**config.mk**
```make
export PLATFORM = asap7
export DESIGN_NAME = inv_shift_rows_stream_flat
export DESIGN_NICKNAME = d
export VERILOG_FILES = /design/src/rtl/inv_shift_rows_stream_if.sv /design/src/rtl/inv_shift_rows_stream.sv /design/src/flat_wrapper.sv
export SDC_FILE = /design/constraint.sdc
export NUM_CORES = 1
export LEC_CHECK = 0
export BUFFER_PORTS_ARGS = -buffer_cell BUFx2_ASAP7_75t_R
export CORE_MARGIN = 2
export CORE_UTILIZATION = 60
export CORNER = WC
export CTS_CLUSTER_SIZE = 30
export DETAILED_ROUTE_END_ITERATION = 8
export PLACE_DENSITY_LB_ADDON = 0.2
export SYNTH_ARGS = -nofsm -noshare
export SYNTH_HDL_FRONTEND = slang
export SYNTH_SLANG_ARGS = --single-unit
```
**constraint.sdc**
```tcl
# times in ps, capacitances in fF
create_clock -name clk -period 485 [get_ports clk]
set_input_delay 48.5 -clock clk [delete_from_list [all_inputs] [get_ports clk]]
set_output_delay 48.5 -clock clk [all_outputs]
set_load 0.5 [all_outputs]
```
**src/rtl/inv_shift_rows_stream_if.sv**
```systemverilog
// Byte-in / state-out stream bundle for the (Inv)ShiftRows loader.
// slave is the block's view, master is the environment's view; fwd exists only with SR_FWD_SEL_EN.
interface inv_shift_rows_stream_if;
  logic         in_valid;
  logic         in_ready;
  logic [7:0]   in_data;
  logic         in_last;
  logic         out_valid;
  logic         out_ready;
  logic [127:0] out_data;
  logic         frame_err;
`ifdef SR_FWD_SEL_EN
  logic         fwd;

  modport slave (
    input  in_valid, in_data, in_last, out_ready, fwd,
    output in_ready, out_valid, out_data, frame_err
  );
  modport master (
    output in_valid, in_data, in_last, out_ready, fwd,
    input  in_ready, out_valid, out_data, frame_err
  );
`else
  modport slave (
    input  in_valid, in_data, in_last, out_ready,
    output in_ready, out_valid, out_data, frame_err
  );
  modport master (
    output in_valid, in_data, in_last, out_ready,
    input  in_ready, out_valid, out_data, frame_err
  );
`endif
endinterface

```
**src/rtl/inv_shift_rows_stream.sv**
```systemverilog
// Byte-serial AES InvShiftRows: scatters 16 column-major bytes into place; result valid 1 cycle after byte 15.
// Backpressure: holding register frees the fill buffer; in_ready drops only when both are full. SR_FWD_SEL_EN adds fwd.
module inv_shift_rows_stream (
  input  logic clk,
  input  logic rst_n,
  inv_shift_rows_stream_if.slave bus
);

  typedef enum logic {FILL = 1'b0, FULL = 1'b1} state_t;

  state_t           state_q, state_d;
  logic [3:0]       cnt_q, cnt_d;
  logic [0:15][7:0] fill_q, fill_d, fill_cur;
  logic [127:0]     out_data_q, out_data_d;
  logic             out_valid_q, out_valid_d;
  logic             frame_err_q, frame_err_d;
  logic             in_xfer, out_xfer;
  logic [1:0]       row, col, dst_col;
  logic [3:0]       dst;

  assign row = cnt_q[1:0];
  assign col = cnt_q[3:2];

`ifdef SR_FWD_SEL_EN
  logic fwd_q, fwd_d, fwd_sel;
  // Direction is latched on byte 0 and applies to the whole block.
  assign fwd_sel = (cnt_q == 4'd0) ? bus.fwd : fwd_q;
  assign dst_col = fwd_sel ? (col - row) : (col + row);
`else
  assign dst_col = col + row;
`endif

  assign dst = {dst_col, row};

  assign in_xfer  = bus.in_valid & (state_q == FILL);
  assign out_xfer = out_valid_q & bus.out_ready;

  assign bus.in_ready  = (state_q == FILL);
  assign bus.out_valid = out_valid_q;
  assign bus.out_data  = out_data_q;
  assign bus.frame_err = frame_err_q;

  always_comb begin
    fill_cur      = fill_q;
    fill_cur[dst] = bus.in_data;
  end

  always_comb begin
    state_d     = state_q;
    cnt_d       = cnt_q;
    fill_d      = fill_q;
    out_data_d  = out_data_q;
    out_valid_d = out_valid_q;
    frame_err_d = 1'b0;
`ifdef SR_FWD_SEL_EN
    fwd_d       = fwd_q;
`endif
    if (out_xfer) begin
      out_valid_d = 1'b0;
    end

    case (state_q)
      FILL: begin
        if (in_xfer) begin
`ifdef SR_FWD_SEL_EN
          fwd_d = fwd_sel;
`endif
          if (bus.in_last && (cnt_q != 4'd15)) begin
            frame_err_d = 1'b1;
            cnt_d       = 4'd0;
          end else begin
            fill_d = fill_cur;
            cnt_d  = cnt_q + 4'd1;
            if (cnt_q == 4'd15) begin
              frame_err_d = ~bus.in_last;
              // Draining in the same cycle frees the holding register, so no bubble.
              if (!out_valid_q || out_xfer) begin
                out_data_d  = fill_cur;
                out_valid_d = 1'b1;
              end else begin
                state_d = FULL;
              end
            end
          end
        end
      end
      FULL: begin
        if (out_xfer) begin
          out_data_d  = fill_q;
          out_valid_d = 1'b1;
          state_d     = FILL;
        end
      end
      default: state_d = FILL;
    endcase
  end

  always_ff @(posedge clk or negedge rst_n) begin
    if (!rst_n) begin
      state_q     <= FILL;
      cnt_q       <= 4'd0;
      fill_q      <= '0;
      out_data_q  <= '0;
      out_valid_q <= 1'b0;
      frame_err_q <= 1'b0;
`ifdef SR_FWD_SEL_EN
      fwd_q       <= 1'b0;
`endif
    end else begin
      state_q     <= state_d;
      cnt_q       <= cnt_d;
      fill_q      <= fill_d;
      out_data_q  <= out_data_d;
      out_valid_q <= out_valid_d;
      frame_err_q <= frame_err_d;
`ifdef SR_FWD_SEL_EN
      fwd_q       <= fwd_d;
`endif
    end
  end

endmodule

```
**src/flat_wrapper.sv**
```systemverilog
// flat-port wrapper written by rule: the top's interface ports become plain ports
module inv_shift_rows_stream_flat 
  (clk, rst_n, bus_in_valid, bus_in_data, bus_in_last, bus_out_ready, bus_in_ready, bus_out_valid, bus_out_data, bus_frame_err);
  inv_shift_rows_stream_if bus_i ();
  input  logic clk;
  input  logic rst_n;
  input wire logic [$bits(bus_i.in_valid)-1:0] bus_in_valid;
  input wire logic [$bits(bus_i.in_data)-1:0] bus_in_data;
  input wire logic [$bits(bus_i.in_last)-1:0] bus_in_last;
  input wire logic [$bits(bus_i.out_ready)-1:0] bus_out_ready;
  output wire logic [$bits(bus_i.in_ready)-1:0] bus_in_ready;
  output wire logic [$bits(bus_i.out_valid)-1:0] bus_out_valid;
  output wire logic [$bits(bus_i.out_data)-1:0] bus_out_data;
  output wire logic [$bits(bus_i.frame_err)-1:0] bus_frame_err;
  assign bus_i.in_valid = bus_in_valid;
  assign bus_i.in_data = bus_in_data;
  assign bus_i.in_last = bus_in_last;
  assign bus_i.out_ready = bus_out_ready;
  assign bus_in_ready = bus_i.in_ready;
  assign bus_out_valid = bus_i.out_valid;
  assign bus_out_data = bus_i.out_data;
  assign bus_frame_err = bus_i.frame_err;
  inv_shift_rows_stream u_core (.clk(clk), .rst_n(rst_n), .bus(bus_i));
endmodule
```
==> impl_results.md, run 1 <==
- Outcome: complete, no violations
- Syn Area/Cell: between 0.1 and 0.15 µm²
- Pin count of the biggest net entering global routing: 83
- Post-Route Utilization: a little over two thirds
- Residual DRC: 0
- # diodes: 0
- First-pass GRT wire length: between 7 and 8 mm
- Die Y: 22.4 µm
- Worst reg2reg path depth: 6
- Fmax: approximately 2100 MHz
- Post-synthesis adder-cell area fraction: 0%
- Overflow left after global routing: 0
- Vias per cell: 7.74
- Pre-antenna DRT Iters: 4
- Clock transition at path regs: about 23 ps
- Multi-input gate area: about 86 µm²
- Endpoints failing hold: 0
- Simple-gate area share of the yosys netlist: 16.0%
- Yosys Warn Count: 1
- Worst path slowest cell: DFFASRHQNx1
- Flop2flop setup slack: about 12 ps
- LEAKAGE: roughly 2600 nW
- M4 wire len: about 700 µm
- Tot GR Track Use: 11.3%
- Setup crit end kind: flop
- Fraction of layout cells with a size suffix above 1: approximately a third
- Unique cell type count in the Yosys netlist: 27
- Register area: roughly 100 µm²
- Number of filler instances in the final layout: between 1.5k and 2k
- CP Cell Sequence: BUFx5 > OR2x2 > OR4x1 > BUFx2 > NAND2x1 > OA21x2
- Avg WL per Cell: between 2 and 3 µm
- Routed Wire Length: ~4.9 mm
- Cell depth of the worst hold path: 5
- Detail Placement HPWL: around 3.3 mm
- Area fraction in compound gates after synthesis: 26.3%
- VDD IR max: about 2500 µV
- Row cnt: 67
- Slowest cell delay on critical path: about 100 ps
- CP top delay family: simple AND/OR/NAND/NOR gates
- Detail Route Antenna Nets: 0
- TritonCTS Sinks: approximately 260
- Synth Register Bits: between 200 and 300
- Area grow syn2layout: 15.5%
- HP Start: bus_out_ready
- GPL Wtd Cong: just under 0.6
- Mapped Area: around 200 µm²
- Bufs and invs on worst path: 2
- Unrepaired setup endpoints after global routing: no
- Starting density of the core: about three fifths
- Hold/Removal Path Class: in2reg
- Dpl ws: 9.81 ps
- Synth area leaders: DFFASRHQNx1 (49%), OA21x2 (12%), AOI21x1 (6.9%)
- Setup CP Type: reg2reg
- Vias in the first global route: between 10k and 15k
- Vias: approximately 15k
- Pins Over Slew Limit: 0
- # port buffers: roughly 140
- Relative slew slack: between 10% and 20%
- CTS tree: done
- Top cell type's share of synthesized area: about half
- Core ar.: about 330 µm²
- Wire length on M3: approximately 2.4 mm
- Yosys top cell by area: DFFASRHQNx1
- Later-pin clock latency in the skew report: ~140 ps
- H-tree Lvls: 2
- CP startpoint kind: flop
- Arrival time worst endpoint: about 570 ps
- Final Skew: slightly below 10 ps
- Longest Clk Path Bufs: 3
- P per Cell Area: about 6000 mW/mm²
- Die extent in x: between 20 and 25 µm
- DRT M2 WL: 1.55 mm
- Tmin final: between 400 and 500 ps
- Worst setup margin: ~12 ps
- CTS Buf Count: 34
- Largest family of logic cells by synthesized area: compound AO/OA/AOI/OAI gates
- Max Cap Violations: 0
- Critical path data required time: just under 600 ps
- RR Endpoint: u_core.fill_q[14]
- Setup violators final: 0
- Number of I/O pins: between 100 and 150
- Nets: roughly 1.8k
- Hold EP: u_core.bus.out_valid
- Placed Area: around 220 µm²
- Post-synthesis xor/xnor area fraction: less than 1%
- Setup TNS: 0 ps
- Measured slew at the worst slew-check pin: between 200 and 300 ps
- Die Area: 501 µm²
- Sequential-to-total area share from yosys stat: 49.2%
- CP Max Fanout: 46
- Detailed router's first-iteration violation count: roughly 440
- Root Driver: BUFx4
- Final instance area: about 230 µm²
- Worst r2r src: u_core.cnt_q[2]
- Final Cycle Share: 97.6%
- Mapped Cells: 1,392
==> registers in the layout, summed over array words and instances, names as in the netlist <==
register              cells
u_core.bus.out_valid      1
u_core.bus.frame_err      1
u_core.bus.out_data     128
u_core.fill_q           128
u_core.cnt_q              4
u_core.state_q            1
==> metrics by stage <==
step                hold WS [ps]  std cells  total power, mW
finish                      7.94       1936             1.41
global route                4.23       1936             1.45
CTS                         5.15       1932             1.41
detailed placement          76.4       1870            0.994
global placement            75.0       1870            0.988
floorplan                   20.3       1654            0.933
==> final cells by class <==
| cell class | count | area share [%] |
|---|---|---|
| flip-flops and latches | 263 | 42.6 |
| multi-input cells | 847 | 36.7 |
| repair buffers | 229 | 7.80 |
| tie cells | 263 | 4.92 |
| clock buffers | 54 | 3.55 |
| inverters | 146 | 2.73 |
| well taps | 134 | 1.67 |
==> what timing repair did <==
action | in CTS | in global routing
hold buffers | 8 | 0
endpoints found under the hold margin | 78 | 0
setup buffers | 0 | 4
endpoints found under the setup margin | 0 | 25
==> kinds of logic (layout without fill, tap and decap cells) <==
logic type / after synthesis / count (layout)
AOI/OAI and AO/OA: 508 / 508
and+or+nand+nor: 338 / 338
buffers and inverters: 281 / 429
DFF: 263 / 263
other: 1 / 263
xor gates and xnor gates: 1 / 1
==> power breakdown <==
group | internal [mW] | switching (mW) | total (mW)
Combinational | 0.177 | 0.194 | 0.372
Sequential | 0.567 | 0.0522 | 0.620
Clock | 0.250 | 0.173 | 0.423
==> cell usage after synthesis, drive strengths merged <==
cell type	instances
OR2	6
BUF	135
TIEHI	1
AND3	19
OAI21	21
OR4	28
AOI22	1
XNOR2	1
AND4	44
NAND2	107
OR5	21
NOR2	33
AO21	112
OA21	247
AOI21	119
DFFASRHQN	263
OR3	29
INV	146
OA31	8
NAND3	2
AND2	21
AND5	28
==> routing by layer <==
layer / GRT usage, % / vias to the layer above
M1: - / 5289
M2: 26.7 / 8249
M3: 23.1 / 1250
M4: 2.68 / 184
M5: 2.74 / 2
M6: 0 / 2
M7: 0 / -
==> worst max path at each step <==
stage | startpoint | endpoint | slack, ps | depth (start not counted)
final | u_core.cnt_q[2] | u_core.fill_q[14] | 12 | 6
after global routing | u_core.cnt_q[0] | u_core.fill_q[57] | 1 | 6
after CTS | u_core.state_q | u_core.bus.out_data[108] | 4 | 5
after detailed placement | u_core.state_q | u_core.bus.out_data[107] | 10 | 5
after global placement | u_core.state_q | u_core.bus.out_data[105] | 17 | 5
after floorplan | u_core.state_q | u_core.fill_q[3] | 62 | 7
==> layout by cell type, fill, tap and decap left out, drive strengths merged, types with 33 or more instances in the layout <==
cell,n
DFFASRHQN,263
OA21,247
INV,146
TIEHI,263
NOR2,33
NAND2,107
BUF,283
AOI21,119
AO21,112
AND4,44
==> worst reg2reg max path, stage by stage (launching register included) <==
cell         delay, ps
DFFASRHQNx1        101
BUFx5               81
OR2x2               62
OR4x1               61
BUFx2               65
NAND2x1             34
OA21x2              36
Power figures use the tool's default switching activity.
==> run 2: changes to the inputs <==
--- a/config.mk
+++ b/config.mk
@@ -7,7 +7,7 @@
 export LEC_CHECK = 0
 export BUFFER_PORTS_ARGS = -buffer_cell BUFx2_ASAP7_75t_R
 export CORE_MARGIN = 2
-export CORE_UTILIZATION = 60
+export CORE_UTILIZATION = 35
 export CORNER = WC
 export CTS_CLUSTER_SIZE = 30
 export DETAILED_ROUTE_END_ITERATION = 8
==> run 2 against run 1 <==
First-iteration DRC count down 23%. Clock skew grew 1.7 ps. Die area up 57%. Core utilization is 29 points lower. Via count about the same. Total power up 0.32%. Critical path depth is 1 lower. Clock-buffer cell count decreased by 26. Wire length up 16%. Non-clock buffer count grew 17. Cell count up 1.8%. Largest power group unchanged.
==> impl_results.md, run 2 (same netlist as run 1, synthesis figures left out) <==
- Outcome: complete, no violations
- Pin count of the biggest net entering global routing: 59 (-29%)
- Final Hold Slack: 14.3 ps (+6.33 ps)
- Pre-antenna DRT Iters: 4 (unchanged)
- Hold/Removal Path Class: in2reg
- Number of I/O pins: 144 (unchanged)
- CP Cell Sequence: BUFx6f > INVx1 > OR5x1 > AO21x1 > AOI21x1
- H-tree Lvls: 1 (-1)
- HP Start: bus_in_data[1]
- Longest Clk Path Bufs: 3 (unchanged)
- DRT M2 WL: 2.23 mm (+44%)
- LEAKAGE: 2640 nW (+1.6%)
- Bufs and invs on worst path: 2 (unchanged)
- CTS tree: done
- Die extent in x: 28.1 µm (+25%)
- Sw Share: 30.4% (+0.87 points)
- Setup TNS: 0 ps (unchanged)
- Power share of the sequential group: 43.7% (about the same)
- Flop2flop setup slack: 8 ps (-3 ps)
- Root Driver: BUFx8
- Vias in the first global route: 13.2k (+0.87%)
- Wire length on M3: 2.75 mm (+14%)
- Detail Placement HPWL: 3.83 mm (+17%)
- Clock transition at path regs: 22 ps (about the same)
- Relative slew slack: 16.9% (-1.3 points)
- Cell depth of the worst hold path: 3 (-2)
- Final Skew: 11.3 ps (+1.68 ps)
- Setup CP Type: reg2reg
- Comb power frac: 26.9% (+0.6 points)
- Routed Wire Length: 5.60 mm (+16%)
- Tmin final: 477 ps (+3.47 ps)
- Tot GR Track Use: 8.27% (-3.0 points)
- Setup crit end kind: flop
- Slowest cell delay on critical path: 119 ps (+18 ps)
- Residual DRC: 0 (unchanged)
- Avg WL per Cell: 2.84 µm (+13%)
- Fraction of layout cells with a size suffix above 1: 31.3% (-0.32 points)
- Final Cycle Share: 98.3% (+0.72 points)
- Measured slew at the worst slew-check pin: 266 ps (+4.08 ps)
- Detail Route Antenna Nets: 0 (unchanged)
- Max Cap Violations: 0 (unchanged)
- TritonCTS Sinks: 263 (unchanged)
- # port buffers: 143 (unchanged)
- Fmax: 2100 MHz (-0.73%)
- Arrival time worst endpoint: 565 ps (-10 ps)
- Row cnt: 88 (+31%)
- Nets: 1,798 (+0.056%)
- Power Total: 1.42 mW (+0.32%)
- Critical path data required time: 573 ps (-13 ps)
- Vias per cell: 7.60 (-1.7%)
- Area grow syn2layout: 16.4%
- CP startpoint kind: flop
- GPL Wtd Cong: 0.576 (-0.71%)
- Die Area: 787 µm² (+57%)
- Core ar.: 570 µm² (+72%)
- Vias: 15.0k (+0.040%)
- Number of filler instances in the final layout: 2,936 (+72%)
- Hold EP: u_core.fill_q[121]
- Later-pin clock latency in the skew report: 125 ps (-10 ps)
- Overflow left after global routing: 0 (unchanged)
- Unrepaired setup endpoints after global routing: no
- VDD IR max: 2460 µV (-1.6%)
- Die Y: 28.1 µm (+25%)
- Starting density of the core: 35.6% (-26 points)
- Most frequent cells in the layout: DFFASRHQNx1 (263), TIEHIx1 (263), OA21x2 (247)
- Setup crit start: u_core.state_q
- Internal: 985 µW (-0.92%)
- CTS Buf Count: 18 (-47%)
- Detailed router's first-iteration violation count: 344 (-23%)
- CP Max Fanout: 37 (-20%)
- Setup violators final: 0 (unchanged)
- Pins Over Slew Limit: 0 (unchanged)
- M4 wire len: 494 µm (-30%)
- P per Cell Area: 6020 mW/mm² (-0.47%)
- First-pass GRT wire length: 8.31 mm (+12%)
- Worst r2r src: u_core.state_q
- Worst path slowest cell: OR5x1
- RR Endpoint: u_core.bus.out_data[75]
- # diodes: 0 (unchanged)
- Endpoints failing hold: 0 (unchanged)
- Switching Power: 432 µW (+3.3%)
- Worst reg2reg path depth: 5 (-1)
- Clock Power Share: 29.4% (-0.5 points)
- CP top delay family: buffers and inverters
run 2: changes by cell type in the layout (fill, tap and decap cells not counted), sizes merged:
| cell | delta |
|---|---|
| CKINVDC | +1 |
| BUF | -9 |
| INV | +1 |
run 2: per-layer routing:
metal	up-vias	track usage, %	share of wire (%)
M2	8743	20.2	40
M1	5283	-	-
M3	846	16.8	49
M4	110	1.91	8.8
M6	0	0	0
M7	-	0	0
M5	0	1.31	2.3
run 2: worst max-delay path by stage:
stage | endpoint | cells past startpoint
final | u_core.bus.out_data[75] | 5
after global routing | u_core.bus.out_data[76] | 5
after CTS | u_core.bus.out_data[7] | 7
after detailed placement | u_core.bus.out_data[110] | 6
after global placement | u_core.bus.out_data[104] | 6
after floorplan | u_core.fill_q[3] | 7
run 2: final cells by class:
class / count / area (µm²) / share of cell area (%)
Multi-Input combinational cell: 847 / 85.8 / 36.4
Tap cell: 176 / 5.13 / 2.18
Inverter: 146 / 6.39 / 2.71
Timing Repair Buffer: 246 / 19.9 / 8.42
Clock inverter: 2 / 0.394 / 0.167
Tie cell: 263 / 11.5 / 4.88
Sequential cell: 263 / 99.7 / 42.3
Clock buffer: 28 / 6.98 / 2.96
run 2: tightest hold or removal path: stages:
cell and delay (ps):
BUFx2 23, BUFx2 45, OA21x2 43
run 2: metrics by stage:
| step | worst slack (ps) | instances | cell area [µm²] | utilization (%) |
|---|---|---|---|---|
| floorplan | 61.8 | 1654 | 214 | - |
| global placement | -28.1 | 1932 | 228 | 39.9 |
| detailed placement | -32.9 | 1932 | 228 | 39.9 |
| CTS | 4.26 | 1971 | 236 | 41.4 |
| global route | 0.937 | 1971 | 236 | 41.4 |
| finish | 8.34 | 1971 | 236 | 41.4 |
run 2: what timing repair did:
item,4_1_cts,5_1_grt
pin swaps,1,0
setup buffers,1,0
endpoints found under the setup margin,8,36
hold buffers,8,0
endpoints found under the hold margin,64,0
run 2: power groups by stage:
stage | clock [mW] | combinational (mW) | sequential (mW)
floorplan | 0 | 0.311 | 0.621
global placement | 0 | 0.376 | 0.628
detailed placement | 0 | 0.378 | 0.629
CTS | 0.422 | 0.381 | 0.620
global route | 0.438 | 0.402 | 0.624
finish | 0.418 | 0.382 | 0.620
==> run 3: changes to the inputs <==
==> constraint.sdc (replaced) <==
# times in ps, capacitances in fF
create_clock -name clk -period 470 [get_ports clk]
set_input_delay 47 -clock clk [delete_from_list [all_inputs] [get_ports clk]]
set_output_delay 47 -clock clk [all_outputs]
set_load 0.5 [all_outputs]
==> run 3 against run 2 <==
Critical endpoint is now u_core.bus.out_data[112]. Sequential power up 3%. Clock-buffer cell count fell by 5. Flip-flop and latch count is the same. Non-clock buffer count up 2. Cell count is essentially flat. Register-to-register slack better by 9 ps.
==> impl_results.md, run 3 (same netlist as run 1, synthesis figures left out) <==
- GPL Wtd Cong: 0.575 (-0.10%)
- Number of I/O pins: 144 (unchanged)
- Tot GR Track Use: 8.26% (-0.014 points)
- Detail Placement HPWL: 3.88 mm (+1.3%)
- Final Skew: 9.37 ps (-1.93 ps)
- CP Max Fanout: 49 (+32%)
- Outcome: complete, no violations
- Row cnt: 88 (unchanged)
- Vias: 14.9k (-0.28%)
- Setup TNS: 0 ps (unchanged)
- Vias in the first global route: 13.1k (-1.0%)
- Clock transition at path regs: 23 ps (about the same)
- TritonCTS Sinks: 263 (unchanged)
- Die Area: 787 µm² (unchanged)
- Die extent in x: 28.1 µm (unchanged)
- Endpoints failing hold: 0 (unchanged)
- Most frequent cells in the layout: DFFASRHQNx1 (263), TIEHIx1 (263), OA21x2 (247)
- Area grow syn2layout: 16.2%
- Setup violators final: 0 (unchanged)
- Tmin final: 453 ps (-23.7 ps)
- CP startpoint kind: flop
- Later-pin clock latency in the skew report: 121 ps (-5 ps)
- First-pass GRT wire length: 8.25 mm (-0.67%)
- # diodes: 0 (unchanged)
- H-tree Lvls: 1 (unchanged)
- Dpl ws: 20.9 ps (+53.8 ps)
- Fraction of layout cells with a size suffix above 1: 31.3% (about the same)
- Max Cap Violations: 0 (unchanged)
- Hold/Removal Path Class: in2reg
- Avg WL per Cell: 2.84 µm (about the same)
- Residual DRC: 0 (unchanged)
- Arrival time worst endpoint: 543 ps (-22 ps)
- LEAKAGE: 2650 nW (+0.38%)
- Detailed router's first-iteration violation count: 354 (+2.9%)
- Detail Route Antenna Nets: 0 (unchanged)
- Setup crit end kind: flop
- Core ar.: 570 µm² (unchanged)
- Measured slew at the worst slew-check pin: 226 ps (-39.9 ps)
- Pre-antenna DRT Iters: 4 (unchanged)
- Starting density of the core: 35.6% (unchanged)
- Unrepaired setup endpoints after global routing: no
- Nets: 1,799 (+0.056%)
- Relative slew slack: 29.4% (+12 points)
- Critical path data required time: 560 ps (-14 ps)
- Vias per cell: 7.58 (-0.23%)
- # port buffers: 143 (unchanged)
- Root Driver: BUFx8
- CTS Buf Count: 17 (-1)
- Pins Over Slew Limit: 0 (unchanged)
- VDD IR max: 2540 µV (+3.3%)
- Longest Clk Path Bufs: 3 (unchanged)
- Pin count of the biggest net entering global routing: 60 (+1.7%)
- CTS tree: done
- Setup CP Type: reg2reg
- Final Cycle Share: 96.4% (-1.9 points)
- Die Y: 28.1 µm (unchanged)
- Fmax: 2210 MHz (+5.2%)
- Overflow left after global routing: 0 (unchanged)
- Worst setup margin: 17.0 ps (+8.68 ps)
- P per Cell Area: 6090 mW/mm² (+1.2%)
- Routed Wire Length: 5.60 mm (about the same)
run 3: cell types whose count changed in the layout (fill, tap and decap cells not counted), sizes merged:
cell / change
INV: +3
CKINVDC: -1
BUF: -3
run 3: area by class of cell:
cell class              instances  area [µm²]
flip-flops and latches        263        99.7
clock buffers                  23        6.02
fillers                      2902         334
tie cells                     263        11.5
repair buffers                248        20.5
well taps                     176        5.13
multi-input cells             847        85.9
inverters                     146        6.39
clock inverters                 4       0.321
run 3: critical path, cell delays in order (launching register included):
cell and delay (ps):
DFFASRHQNx1 113, OR4x1 81, OA21x2 69, BUFx6f 57
OA21x2 56, AOI21x1 19
run 3: path summary, 6_finish.rpt:
path	endpoint	slack [ps]	cells past startpoint	start
min in group asynchronous	u_core.fill_q[92]	23	4	rst_n
min reg2reg	u_core.fill_q[1]	82	1	u_core.fill_q[1]
max reg2reg	u_core.bus.out_data[112]	17	5	u_core.cnt_q[1]
min	u_core.state_q	13	5	bus_in_valid
max	u_core.bus.out_data[112]	17	5	u_core.cnt_q[1]
max in group asynchronous	u_core.bus.out_data[2]	382	4	rst_n
run 3: per-layer routing:
layer / track usage, % / routed length [µm]
M7: 0 / 0
M6: 0 / 0
M5: 1.37 / 145
M4: 2.02 / 503
M3: 16.6 / 2740
M2: 20.2 / 2220
run 3: where the power goes:
part | internal, mW | switching (mW) | total, mW | leakage (nW)
clock network | 0.211 | 0.185 | 0.396 | 133
registers | 0.585 | 0.0522 | 0.638 | 781
logic | 0.192 | 0.205 | 0.399 | 1740
total | 0.989 | 0.442 | 1.43 | 2650
run 3: per-stage QoR:
step	instance area (µm²)	total power [mW]	util (%)	hold WS, ps	instances
CTS	235	1.44	41.3	8.31	1969
floorplan	214	0.962	-	18.8	1654
finish	235	1.43	41.3	13.2	1970
detailed placement	228	1.04	40.1	72.9	1935
global route	235	1.48	41.3	9.96	1970
global placement	228	1.04	40.1	74.9	1935
run 3: timing repair:
item	in CTS	in global routing
hold buffers	7	0
hold endpoints to repair	53	0
setup endpoints to repair	0	3
setup buffers	0	1
